===== src/rtl/adc_channel_sequencer.sv =====
// adc_channel_sequencer: sweeps ADC channels 0..chan_last over SPI and writes {channel, sample} words to a FIFO.
// Optional feature: define ADC_SWEEP_TAG_EN to tag each word with a 13-bit sweep counter in out_data[31:19].
module adc_channel_sequencer #(
    parameter int CLK_DIV = 4,
    parameter int CS_HIGH = 8
) (
    input  logic        clk,
    input  logic        rst,
    input  logic        start,
    input  logic [2:0]  chan_last,
    input  logic        fifo_prog_full,
    input  logic        adc_sdo,
    output logic        adc_sclk,
    output logic        adc_cs_n,
    output logic        adc_sdi,
    output logic [31:0] out_data,
    output logic        out_valid,
    output logic        busy
);

    typedef enum logic [2:0] {IDLE, GAP, SETUP, SHIFT, HOLD} state_t;

    localparam logic [7:0] DIV_TOP     = 8'(CLK_DIV - 1);
    localparam logic [7:0] GAP_TOP     = 8'(CS_HIGH - 1);
    localparam logic [5:0] LAST_TOGGLE = 6'd32;

    state_t      state, state_nxt;
    logic [2:0]  chan, chan_nxt;
    logic [2:0]  sweep_last, sweep_last_nxt;
    logic [7:0]  gap_cnt, gap_cnt_nxt, gap_inc;
    logic [7:0]  div_cnt, div_cnt_nxt;
    logic [5:0]  tog_cnt, tog_cnt_nxt;
    logic [15:0] sample, sample_nxt;
    logic [15:0] cmd, cmd_nxt;
    logic        sclk_nxt, cs_n_nxt, sdi_nxt, valid_nxt;
    logic [31:0] data_nxt;
    logic [12:0] tag;

`ifdef ADC_SWEEP_TAG_EN
    logic [12:0] sweep_cnt, sweep_cnt_nxt;
    assign tag = sweep_cnt;
`else
    assign tag = 13'd0;
`endif

    assign busy = (state != IDLE);

    // gap_cnt holds the number of cycles adc_cs_n has already been high; saturates so long stalls are harmless
    assign gap_inc = (gap_cnt == 8'hFF) ? gap_cnt : gap_cnt + 8'd1;

    always_ff @(posedge clk or posedge rst) begin
        if (rst) begin
            state <= IDLE;
        end else begin
            state <= state_nxt;
        end
    end

    always_ff @(posedge clk or posedge rst) begin
        if (rst) begin
            chan       <= 3'd0;
            sweep_last <= 3'd0;
            gap_cnt    <= 8'd0;
            div_cnt    <= 8'd0;
            tog_cnt    <= 6'd0;
            sample     <= 16'd0;
            cmd        <= 16'd0;
            adc_sclk   <= 1'b0;
            adc_cs_n   <= 1'b1;
            adc_sdi    <= 1'b0;
            out_valid  <= 1'b0;
            out_data   <= 32'd0;
`ifdef ADC_SWEEP_TAG_EN
            sweep_cnt  <= 13'd0;
`endif
        end else begin
            chan       <= chan_nxt;
            sweep_last <= sweep_last_nxt;
            gap_cnt    <= gap_cnt_nxt;
            div_cnt    <= div_cnt_nxt;
            tog_cnt    <= tog_cnt_nxt;
            sample     <= sample_nxt;
            cmd        <= cmd_nxt;
            adc_sclk   <= sclk_nxt;
            adc_cs_n   <= cs_n_nxt;
            adc_sdi    <= sdi_nxt;
            out_valid  <= valid_nxt;
            out_data   <= data_nxt;
`ifdef ADC_SWEEP_TAG_EN
            sweep_cnt  <= sweep_cnt_nxt;
`endif
        end
    end

    always_comb begin
        state_nxt      = state;
        chan_nxt       = chan;
        sweep_last_nxt = sweep_last;
        gap_cnt_nxt    = gap_cnt;
        div_cnt_nxt    = div_cnt;
        tog_cnt_nxt    = tog_cnt;
        sample_nxt     = sample;
        cmd_nxt        = cmd;
        sclk_nxt       = adc_sclk;
        cs_n_nxt       = adc_cs_n;
        sdi_nxt        = adc_sdi;
        valid_nxt      = 1'b0;
        data_nxt       = out_data;
`ifdef ADC_SWEEP_TAG_EN
        sweep_cnt_nxt  = sweep_cnt;
`endif

        case (state)
            IDLE: begin
                gap_cnt_nxt = gap_inc;
                if (start) begin
                    state_nxt      = GAP;
                    chan_nxt       = 3'd0;
                    sweep_last_nxt = chan_last;
                end
            end

            // A frame may begin only once the next cycle would complete the minimum chip-select high time
            GAP: begin
                if (!start) begin
                    state_nxt   = IDLE;
                    gap_cnt_nxt = gap_inc;
                end else if (gap_cnt >= GAP_TOP && !fifo_prog_full) begin
                    state_nxt   = SETUP;
                    cs_n_nxt    = 1'b0;
                    sdi_nxt     = chan[2];
                    cmd_nxt     = {chan[1:0], 14'd0};
                    div_cnt_nxt = 8'd0;
                    tog_cnt_nxt = 6'd0;
                end else begin
                    gap_cnt_nxt = gap_inc;
                end
            end

            SETUP: begin
                state_nxt   = SHIFT;
                div_cnt_nxt = div_cnt + 8'd1;
            end

            // Every CLK_DIV cycles: toggle SCLK for 32 half-periods, then one more half-period before releasing CS
            SHIFT: begin
                if (div_cnt == DIV_TOP) begin
                    div_cnt_nxt = 8'd0;
                    if (tog_cnt == LAST_TOGGLE) begin
                        state_nxt = HOLD;
                        cs_n_nxt  = 1'b1;
                        sdi_nxt   = 1'b0;
                        valid_nxt = 1'b1;
                        data_nxt  = {tag, chan, sample};
                    end else begin
                        sclk_nxt    = ~adc_sclk;
                        tog_cnt_nxt = tog_cnt + 6'd1;
                        if (!adc_sclk) begin
                            sample_nxt = {sample[14:0], adc_sdo};
                        end else begin
                            sdi_nxt = cmd[15];
                            cmd_nxt = {cmd[14:0], 1'b0};
                        end
                    end
                end else begin
                    div_cnt_nxt = div_cnt + 8'd1;
                end
            end

            HOLD: begin
                state_nxt   = GAP;
                gap_cnt_nxt = 8'd1;
                if (chan == sweep_last) begin
                    chan_nxt       = 3'd0;
                    sweep_last_nxt = chan_last;
`ifdef ADC_SWEEP_TAG_EN
                    sweep_cnt_nxt  = sweep_cnt + 13'd1;
`endif
                end else begin
                    chan_nxt = chan + 3'd1;
                end
            end

            default: begin
                state_nxt = IDLE;
            end
        endcase
    end

endmodule


===== config.mk =====
export PLATFORM = asap7
export DESIGN_NAME = adc_channel_sequencer
export DESIGN_NICKNAME = d
export VERILOG_FILES = /design/src/rtl/adc_channel_sequencer.sv
export SDC_FILE = /design/constraint.sdc
export NUM_CORES = 1
export LEC_CHECK = 0
export BUFFER_PORTS_ARGS = -buffer_cell BUFx4_ASAP7_75t_R
export CORE_UTILIZATION = 40
export CORNER = TC
export DETAILED_ROUTE_END_ITERATION = 12
export GPL_TIMING_DRIVEN = 0
export SLEW_MARGIN = 20
export SYNTH_ARGS = -nofsm -noshare
export SYNTH_HDL_FRONTEND = slang
export SYNTH_SLANG_ARGS = --single-unit

===== constraint.sdc =====
# times in ps, capacitances in fF
create_clock -name clk -period 350 [get_ports clk]
set_input_delay 35 -clock clk [delete_from_list [all_inputs] [get_ports clk]]
set_output_delay 35 -clock clk [all_outputs]
set_load 1 [all_outputs]

# --- Word-level counts from Yosys, hierarchy flattened ---
# Cells that the tools add are included.
# Widths: inputs -> output; s select.
totals:
  regBits: 86
  in_bits: 8
  output_inout_bits: 37
  elab_cells: 104
classes:
  n_addsub: 4
  magnitude_cmp: 1
  eq_ne: 19
  n_mux: 45
  bitwise_logic: 2
  reduce_logical: 20
op_table:
  columns: ["operator", "count"]
  rows:
  - ["$mux 16", 5]
  - ["$mux 8", 6]
  - ["$pmux 8 s3", 2]
  - ["$pmux 16 s2", 1]
  - ["$mux 3", 9]
  - ["$mux 6", 4]
  - ["$add 8x1->8 const B", 2]
  - ["$ne 2x2->1 const B", 8]
  - ["$pmux 3 s5", 1]
  - ["$reduce_and 5->1", 3]
  - ["$mux 1", 12]
  - ["$pmux 3 s2", 2]
  - ["$pmux 6 s2", 1]
  - ["$reduce_and 3->1", 4]
  - ["$ne 3x3->1 const B", 3]
  - ["$reduce_bool 3->1", 3]
  - ["$eq 8x2->1 const B", 1]
  - ["$eq 8x8->1 const B", 1]
  - ["$ge 8x3->1 const B", 1]
  - ["$reduce_and 4->1", 2]
  - ["$add 6x1->6 const B", 1]
  - ["$eq 3x2->1 const B", 2]
  - ["$eq 6x6->1 const B", 1]
  - ["$reduce_and 6->1", 1]
  - ["other kinds (11)", 15]

# --- Depth between registers and ports, before layout ---
# Gate-level depths: netlist of run 1.
depth:
  ltp_word: 5
  mapped_depth: 8
  depth_no_buf: 5

# --- Worst setup path after synthesis of run 1 ---
# Ideal clock, no wire load.
synth_timing:
  kind: "register to register"
  startpoint: "register gap_cnt[6]"
  endpoint: "register gap_cnt[5]"
  setup_ps: 22.3
  t_arrival_ps: 250.8
  t_required_ps: 327.7
  setup_slack_ps: 76.9
  path_stages_with_launch: 7
  path_buffers: 1
  period_less_slack_ps: 273.1
  cell_sequence: "DFFASRHQNx1 -> AND5x2 -> AOI21x1 -> AO221x1 -> BUFx6f -> OR5x1 -> NAND2x2"
synth_via:
  elab_chain_len: 5
  elab_cells_between_ends: 9
  classes_between: "order compare (1); eq/ne (2); mux (4); reduce/logical (2)"
synth_lines:
  columns: ["item", "line", "text"]
  rows:
  - ["start, declared", "30", "logic [7:0] gap_cnt, gap_cnt_nxt, gap_inc;"]
  - ["start signal, assigned", "79", "gap_cnt <= gap_cnt_nxt;"]
  - ["parallel branches: the longest is 5 deep, another holds $ge 8x3->1", null, null]
# Parallel ways; which one is timed is not known. The select of a mux whose other input is x is not followed.
# A chain may end at the register's enable or synchronous reset.

# --- Final worst setup path of run 1 ---
layout_timing:
  startpoint: "register state[2]"
  endpoint: "register sample[2]"
layout_via:
  elab_chain_len: 2
layout_lines:
  columns: ["item", "line", "text"]
  rows:
  - ["start, declared", "27", "state_t state, state_nxt;"]
  - ["start signal, assigned", "55", "state <= state_nxt;"]
  - ["$eq 3x2->1", "113", "case (state)"]
  - ["$reduce_and 4->1 (no source line)", null, null]
  - ["end signal, assigned", "82", "sample <= sample_nxt;"]
  - ["end, declared", "33", "logic [15:0] sample, sample_nxt;"]
# Every way passes these cells.

==> results by group, run 1 <==
Floorplan
  • I/O Pins: 45
  • Row cnt: 43
  • Chip Width: 13.9 um
  • Die area: 193 um^2
  • Die Y: 13.9 um
  • Initial Utilization: 0.411
  • Core area: 138 um^2

STA
  • Final Max Slew Viols: 0
  • Highest Clock Rate: 3390 MHz
  • Final hold slack: 5.57 ps
  • Period utilization: 0.843
  • Setup_tns: 0 ps
  • Fin. Hold Viols: 0
  • Worst slew pin tran: 83.2 ps
  • Final Skew: 3.74 ps
  • Endpoints failing setup: 0
  • Crit path time final: 295 ps
  • Rel. slew slack: 0.740
  • Unrepaired setup endpoints after global routing: no

Run status
  • Status: finished, final reports clean

Layout
  • Most frequent cells in the layout: 72 x DFFASRHQNx1, 72 x TIEHIx1, 48 x INVx1, 40 x BUFx4, 37 x OA21x2
  • Area Growth Syn to Fin: 21.4%
  • Post-route cell area: 68.8 um^2
  • Share of cells above drive strength 1: 0.333
  • Total Nets Final: 526
  • N_diodes: 0
  • Final core occ: 0.499

Yosys
  • Mapped Cells: 386
  • Async set-reset flop share out of synthesis: 1.00
  • Register bit total from synthesis: 72
  • Yosys warns: 1
  • Register area share after synthesis: 0.481
  • Synth unique cells: 43
  • Main synth FF type: DFFASRHQNx1
  • Cell Area, Synth: 56.7 um^2
  • Syn Area/Cell: 0.147 um^2

Clock tree
  • Skew-Pair Late Insertion Delay: 64 ps
  • Hold-fix buffers, CTS: 5
  • Post-CTS setup buffer count: 0
  • Clk buf depth: 2
  • H-tree Lvls: 3
  • CTS tree: built
  • Root Driver: BUFx4
  • TritonCTS buffer count: 9
  • Cts repair resizes: 0
  • # clock sinks: 72
  • Clock slew at reported path FFs: 24 ps

Routing
  • DR pass1 iterations: 4
  • Vias/cell: 6.12
  • Drt total wl: 943 um
  • Wire per inst: 1.55 um
  • Vias: 3,727
  • Residual DRC count: 0
  • Post-DRT Antenna Nets: 0
  • DRT iter0 DRCs: 79

GRT
  • GRT Overall Usage: 0.0630
  • Total gr overflow: 0
  • M2 usage: 0.137
  • Largest net degree at the start of global routing: 27
  • Vias in the first global route: 3,432
  • First-pass GRT wire length: 1.57 mm
  • GRT busiest layer: M2
  • M4 usage: 0.0174
  • GRT M3 Usage: 0.128

Critical path
  • Worst r2r dst: sample[2]
  • Worst Path Arrival: 341 ps
  • Crit path launch type: flop
  • R2R setup slack: 55 ps
  • Crit path required time: 396 ps
  • Crit path kind: reg -> reg
  • Crit Path Max Fanout: 10
  • RR Startpoint: state[2]
  • Critical Path Sink Type: flop
  • Worst stage delay on the critical path: 83 ps
  • Cells along the critical path: INVx1 > OR3x2 > OR4x1 > BUFx3 > BUFx6f > AOI21x1
  • Critical path's slowest cell: DFFASRHQNx1
  • Worst Reg-to-Reg Cells: 6

Placement
  • Gpl congestion: 0.525
  • Post-DP Area: 66.7 um^2
  • Buffers on Ports: 31
  • Post-DP HPWL: 705 um

Pwr
  • Pleak: 62.1 nW
  • Peak supply drop: 1.71 mV
  • Pwr Density: 5000 nW/um^2

Hold path
  • Hold Crit Class: in -> async

Job
  • MaxCap Viol Count: 0
## per-layer routing
layer / share of wire / vias up / wire, um
M7: 0 / - / 0
M6: 0 / 0 / 0
M5: 0.036 / 0 / 34
M4: 0.054 / 37 / 51
M3: 0.50 / 137 / 472
M2: 0.41 / 2091 / 384
M1: - / 1462 / -
## flip-flops by register name, indices dropped and copies added (netlist names)
signal and cells:
sweep_last 3, out_valid 1, div_cnt 8, state 3, chan 3, adc_cs_n 1, adc_sdi 1, out_data 19
sample 16, adc_sclk 1, tog_cnt 6, cmd 2, gap_cnt 8
## cell families (layout without fill, tap and decap cells)
kind of cell | count (synthesis) | count (layout) | share of synthesized area
buf+inv | 79 | 133 | 0.0874
compound gates | 112 | 112 | 0.216
simple gates | 115 | 115 | 0.197
flops | 72 | 72 | 0.481
other cells | 2 | 85 | 0.00154
xor+xnor | 6 | 6 | 0.0170
## area by class of cell
class	count	area, um^2
tie cells	85	3.72
clock buffers	11	1.33
repair buffers	38	4.17
plain buffers	29	2.74
multi-input cells	233	24.4
clock inverters	5	0.452
fillers	744	69.1
well taps	86	2.51
inverters	50	2.25
flip-flops and latches	72	27.3
## report_power, final
part	total, mW	internal (mW)	switching [mW]
registers	0.150	0.149	0.00166
logic	0.0231	0.00877	0.0143
clock network	0.171	0.0774	0.0932
## synthesized netlist by cell type, types with 3 or more instances
cell type     n  area share
DFFASRHQNx1  72        0.48
INVx1        49       0.038
OA21x2       37       0.067
NAND2x1      30       0.046
AOI21x1      26       0.053
AO21x1       23       0.035
AND2x2       22       0.034
BUFx2        16       0.021
AND3x1       12       0.019
OR3x1        12       0.019
OAI21x1       9       0.019
AND4x1        8       0.014
NOR2x1        8       0.012
BUFx6f        7       0.018
BUFx3         5      0.0077
OR2x2         4      0.0062
OR4x1         4      0.0072
XOR2x2        4       0.011
AO221x1       3      0.0077
AO22x2        3      0.0077
## how the worst max path moves through the flow
| stage | start | end | cells after the start |
|---|---|---|---|
| global route | state[2] | busy | 4 |
| floorplan | rst | adc_cs_n | 1 |
| detailed placement | state[2] | sample[1] | 6 |
| global placement | rst | adc_cs_n | 2 |
| finish | state[2] | sample[2] | 6 |
| CTS | state[2] | busy | 4 |
## per-stage QoR
| stage | cells | setup slack [ps] | power (mW) |
|---|---|---|---|
| 6_report | 609 | 55.0 | 0.344 |
| 5_1_grt | 609 | 45.6 | 0.357 |
| 4_1_cts | 609 | 54.7 | 0.348 |
| 3_5_place_dp | 588 | 56.0 | 0.177 |
| 3_3_place_gp | 586 | -61.0 | 0.175 |
| 2_1_floorplan | 469 | 39.6 | 0.171 |
## critical path: cells and delay by family, from the launching register on
| family | cells | cell delay, ps |
|---|---|---|
| simple gates | 2 | 94 |
| flops | 1 | 83 |
| buf+inv | 3 | 83 |
| compound gates | 1 | 14 |
No activity file was read; power rests on OpenSTA's default activity.
==> run 2: changes to the inputs <==
==> constraint.sdc (replaced) <==
# times in ps, capacitances in fF
create_clock -name clk -period 290 [get_ports clk]
set_input_delay 29 -clock clk [delete_from_list [all_inputs] [get_ports clk]]
set_output_delay 29 -clock clk [all_outputs]
set_load 1 [all_outputs]
==> results by group, run 2 (synthesis gave the netlist of run 1 again) <==
Layout
  • Reg with most FFs: out_data
  • Fillers: 772 (+3.8%)
  • Total Nets Final: 536 (+1.9%)
  • Area Growth Syn to Fin: 21.6%
  • Regs by FF count: out_data (19), sample (16)
  • Share of cells above drive strength 1: 0.343 (+0.0101)
  • Most frequent cells in the layout: 72 x DFFASRHQNx1, 72 x TIEHIx1, 48 x INVx1, 40 x BUFx4, 37 x OA21x2
  • N_diodes: 0 (unchanged)
  • Fin cells: 617 (+1.3%)
  • Max reg flops: 19 (unchanged)
  • Final core occ: 0.500 (+0.00116)

Placement
  • Gpl congestion: 0.523 (-0.42%)
  • Placed cell count: 586 (-0.34%)
  • Buffers on Ports: 31 (unchanged)
  • Post-Place Setup Slack: -4.22 ps (-60.2 ps)
  • Post-DP HPWL: 680 um (-3.5%)

GRT
  • First-pass GRT wire length: 1.58 mm (+0.38%)
  • Largest net degree at the start of global routing: 73 (+170%)
  • Total gr overflow: 0 (unchanged)
  • Vias in the first global route: 3,440 (+0.23%)
  • GRT Overall Usage: 0.0628 (-0.000232)

Floorplan
  • Die Y: 13.9 um (unchanged)
  • Initial Utilization: 0.411 (unchanged)
  • Chip Width: 13.9 um (unchanged)
  • Core area: 138 um^2 (unchanged)
  • Row cnt: 43 (unchanged)
  • Die area: 193 um^2 (unchanged)
  • I/O Pins: 45 (unchanged)

Clock tree
  • Root Driver: BUFx4
  • # clock sinks: 72 (unchanged)
  • CTS tree: built
  • Skew-Pair Late Insertion Delay: 62 ps (about the same)
  • TritonCTS buffer count: 9 (unchanged)
  • Clock slew at reported path FFs: 21 ps (-3 ps)
  • H-tree Lvls: 3 (unchanged)
  • Clk buf depth: 2 (unchanged)

Critical path
  • Setup crit start: gap_cnt[0]
  • RR Startpoint: gap_cnt[0]
  • Crit path required time: 334 ps (-62 ps)
  • Crit path kind: reg -> reg
  • Crit Path Max Fanout: 7 (-3)
  • Critical Path Sink Type: flop
  • Worst Path Arrival: 327 ps (-14 ps)
  • Crit path launch type: flop

STA
  • Highest Clock Rate: 3530 MHz (+4.2%)
  • Final hold slack: 12.3 ps (+6.77 ps)
  • Setup slack after layout: 7.01 ps (-48.0 ps)
  • Unrepaired setup endpoints after global routing: no
  • Final Max Slew Viols: 0 (unchanged)
  • Final Skew: 3.84 ps (+0.0951 ps)
  • Worst slew pin tran: 217 ps (+134 ps)
  • Crit path time final: 283 ps (-12.0 ps)
  • Endpoints failing setup: 0 (unchanged)
  • Rel. slew slack: 0.321 (-0.419)
  • Period utilization: 0.976 (+0.133)
  • Fin. Hold Viols: 0 (unchanged)

Pwr
  • Overall Power: 0.392 mW (+14%)
  • Pwr Density: 5690 nW/um^2 (+14%)
  • Peak supply drop: 2.51 mV (+47%)
  • Pleak: 63.3 nW (+1.9%)

Job
  • MaxCap Viol Count: 0 (unchanged)

Routing
  • DR pass1 iterations: 2 (-2)
  • Vias: 3,777 (+1.3%)
  • Drt total wl: 957 um (+1.5%)
  • Vias/cell: 6.12 (about the same)
  • Wire per inst: 1.55 um (+0.17%)
  • Residual DRC count: 0 (unchanged)
  • Post-DRT Antenna Nets: 0 (unchanged)
  • DRT iter0 DRCs: 93 (+18%)

Hold path
  • Hold_sp: chan_last[2]
  • Hold Crit Class: in -> reg

Run status
  • Status: finished, final reports clean
run 2: cell types whose count changed in the layout (fill, tap and decap cells not counted):
cell	before	now
BUFx3	5	18
INVx4	2	0
BUFx10	2	1
BUFx8	0	1
BUFx16f	2	0
INVx3	3	2
INVx5	2	0
BUFx2	21	23
run 2: worst max-delay path, stage by stage (launching register included):
cell and delay (ps):
DFFASRHQNx1 73, OR3x1 38, BUFx6f 22, AO21x2 33, NAND2x1 16, AND3x1 25
BUFx3 26, AO32x2 30
run 2: final cells by class:
cell class                 instances  area [um^2]  share of cell area
tap                               86         2.51              0.0363
tie                               85         3.72              0.0539
inverter                          50         2.25              0.0325
clock buffer                      14         1.52              0.0220
sequential                        72         27.3               0.396
timing repair buffer              48         4.59              0.0666
buffer                            29         2.74              0.0397
multi-input combinational        233         24.4               0.353
run 2: worst paths after layout:
| kind | endpoint | slack [ps] | cells past startpoint |
|---|---|---|---|
| setup / recovery | cmd[14] | 7 | 7 |
| hold / removal | sweep_last[2] | 12 | 3 |
| setup reg to reg | cmd[14] | 7 | 7 |
| hold reg to reg | tog_cnt[5] | 56 | 1 |
| max in group asynchronous | adc_cs_n | 171 | 2 |
| min in group asynchronous | sweep_last[2] | 18 | 2 |
run 2: per-layer routing:
metal | wire [um] | up-vias | track usage
M2 | 401 | 2108 | 0.141
M4 | 51 | 39 | 0.0160
M7 | 0 | - | 0
M5 | 32 | 0 | 0.0272
M1 | - | 1480 | -
M3 | 471 | 150 | 0.124
M6 | 0 | 0 | 0
run 2: repair_timing:
action,4_1_cts,5_1_grt
endpoints found under the setup margin,10,24
pin swaps,0,3
hold buffers,4,0
resized for setup,0,0
hold endpoints to repair,4,0
setup buffers,1,12
run 2: power by group:
part           internal [mW]  switching (mW)
registers              0.180         0.00201
clock network         0.0917          0.0940
logic                0.00801          0.0169
run 2: through the flow:
step	area (um^2)	setup TNS, ps
finish	69.0	0
global route	69.0	0
CTS	68.0	0
detailed placement	66.1	-21.9
global placement	66.0	-1.88
floorplan	60.4	0
==> run 3: changes to the inputs <==
--- a/config.mk
+++ b/config.mk
@@ -10,6 +10,8 @@
 export CORNER = TC
 export DETAILED_ROUTE_END_ITERATION = 12
 export GPL_TIMING_DRIVEN = 0
+export MAX_ROUTING_LAYER = M5
+export PLACE_DENSITY = 0.69
 export SLEW_MARGIN = 20
 export SYNTH_ARGS = -nofsm -noshare
 export SYNTH_HDL_FRONTEND = slang
==> results by group, run 3 (synthesis gave the netlist of run 1 again) <==
Run status
  • Status: finished, final reports clean

Placement
  • Post-DP Area: 66.1 um^2 (unchanged)
  • Placed cell count: 586 (unchanged)
  • Gpl congestion: 0.555 (+6.2%)
  • Buffers on Ports: 31 (unchanged)
  • Post-Place Setup Slack: -3.62 ps (+0.592 ps)
  • Post-DP HPWL: 676 um (-0.53%)

Clock tree
  • TritonCTS buffer count: 9 (unchanged)
  • Skew-Pair Late Insertion Delay: 65 ps (+2 ps)
  • # clock sinks: 72 (unchanged)
  • Clk buf depth: 2 (unchanged)
  • Root Driver: BUFx4
  • H-tree Lvls: 3 (unchanged)
  • CTS tree: built
  • Clock slew at reported path FFs: 24 ps (+3 ps)

Critical path
  • Crit path launch type: flop
  • R2R setup slack: 8 ps (about the same)
  • CP Capture Point: gap_cnt[5]
  • Setup crit start: gap_cnt[6]
  • Critical path's slowest cell: DFFASRHQNx1
  • Cells along the critical path: AND5x2 > AOI21x1 > AO221x1 > BUFx6f > OR5x1 > NAND2x2
  • Worst r2r dst: gap_cnt[5]
  • Worst Path Arrival: 331 ps (+4 ps)
  • Crit path kind: reg -> reg
  • RR Startpoint: gap_cnt[6]
  • Critical Path Sink Type: flop
  • Worst stage delay on the critical path: 77 ps (+4 ps)
  • Crit Path Max Fanout: 10 (+3)
  • Worst Reg-to-Reg Cells: 6 (-1)
  • Crit path required time: 339 ps (+5 ps)

Hold path
  • Hold Crit Class: in -> reg

STA
  • Period utilization: 0.973 (-0.00324)
  • Rel. slew slack: 0.296 (-0.0243)
  • Setup slack after layout: 7.95 ps (+0.939 ps)
  • Crit path time final: 282 ps (-0.939 ps)
  • Final Skew: 4.45 ps (+0.615 ps)
  • Highest Clock Rate: 3550 MHz (+0.33%)
  • Final hold slack: 10.5 ps (-1.82 ps)
  • Unrepaired setup endpoints after global routing: no
  • Fin. Hold Viols: 0 (unchanged)
  • Endpoints failing setup: 0 (unchanged)
  • Final Max Slew Viols: 0 (unchanged)
  • Setup_tns: 0 ps (unchanged)
  • Worst slew pin tran: 225 ps (+7.77 ps)

Routing
  • Wire per inst: 1.56 um (+0.44%)
  • DR pass1 iterations: 4 (+2)
  • Post-DRT Antenna Nets: 0 (unchanged)
  • Vias/cell: 6.08 (-0.73%)
  • Drt total wl: 955 um (-0.21%)
  • Residual DRC count: 0 (unchanged)
  • Vias: 3,725 (-1.4%)
  • DRT iter0 DRCs: 79 (-15%)

Floorplan
  • I/O Pins: 45 (unchanged)
  • Initial Utilization: 0.411 (unchanged)
  • Chip Width: 13.9 um (unchanged)
  • Row cnt: 43 (unchanged)
  • Core area: 138 um^2 (unchanged)
  • Die Y: 13.9 um (unchanged)
  • Die area: 193 um^2 (unchanged)

Layout
  • Most frequent cells in the layout: 72 x DFFASRHQNx1, 72 x TIEHIx1, 48 x INVx1, 40 x BUFx4, 37 x OA21x2
  • Area Growth Syn to Fin: 21.2%
  • Reg with most FFs: out_data
  • Post-route cell area: 68.8 um^2 (-0.36%)
  • Max reg flops: 19 (unchanged)
  • Fillers: 734 (-4.9%)
  • Share of cells above drive strength 1: 0.340 (-0.00309)
  • Fin cells: 613 (-0.65%)
  • Total Nets Final: 530 (-1.1%)
  • N_diodes: 0 (unchanged)
  • Regs by FF count: out_data (19), sample (16)
  • Final core occ: 0.499 (-0.00180)

GRT
  • GRT Overall Usage: 0.0819 (+0.0191)
  • Total gr overflow: 0 (unchanged)
  • First-pass GRT wire length: 1.59 mm (+0.44%)
  • Vias in the first global route: 3,497 (+1.7%)
  • Largest net degree at the start of global routing: 73 (unchanged)

Job
  • MaxCap Viol Count: 0 (unchanged)

Pwr
  • Pleak: 62.5 nW (-1.2%)
  • Overall Power: 0.402 mW (+2.4%)
  • Pwr Density: 5840 nW/um^2 (+2.7%)
  • Peak supply drop: 2.05 mV (-18%)
[run 3: layer usage]
layer | up-vias | global-route usage | wire length (um) | part of all wire
M5 | 0 | 0.0167 | 22 | 0.023
M7 | - | - | 0 | 0
M4 | 36 | 0.0259 | 66 | 0.069
M3 | 147 | 0.126 | 477 | 0.50
M6 | 0 | - | 0 | 0
M1 | 1470 | - | - | -
M2 | 2072 | 0.140 | 387 | 0.41
[run 3: how the worst min path moves through the flow]
stage / from / slack (ps) / to / cells after the start
finish: adc_sdo / 11 / sample[0] / 3
global route: chan_last[2] / 6 / sweep_last[2] / 3
CTS: chan_last[2] / 7 / sweep_last[2] / 3
detailed placement: tog_cnt[5] / 57 / tog_cnt[5] / 1
global placement: tog_cnt[5] / 57 / tog_cnt[5] / 1
floorplan: adc_sdo / 40 / sample[0] / 1
[run 3: layout make-up]
cell class                 instances  area (um^2)  area share
clock inverter                     4        0.335     0.00488
sequential                        72         27.3       0.397
multi-input combinational        233         24.5       0.356
inverter                          50         2.25      0.0327
tap                               86         2.51      0.0365
clock buffer                      12         1.34      0.0195
timing repair buffer              42         4.07      0.0592
tie                               85         3.72      0.0541
buffer                            29         2.80      0.0407
[run 3: worst max-delay path, delay by kind of cell (launching register included)]
kind                   cells  cell delay (ps)
AND/OR/NAND/NOR            3              119
flip-flops                 1               77
buffers and inverters      1               23
AO/OA/AOI/OAI              2               46
[run 3: where the power goes]
group          switching (mW)  total, mW  internal, mW
registers             0.00201      0.182         0.180
logic                  0.0169     0.0250       0.00801
clock network           0.107      0.195        0.0885
total                   0.126      0.402         0.276
[run 3: timing repair]
item | in CTS | in global routing
gates resized for setup | 0 | 2
pin swaps | 0 | 1
setup buffers | 1 | 6
hold buffers | 4 | 0
endpoints found under the setup margin | 10 | 30
endpoints found under the hold margin | 4 | 0
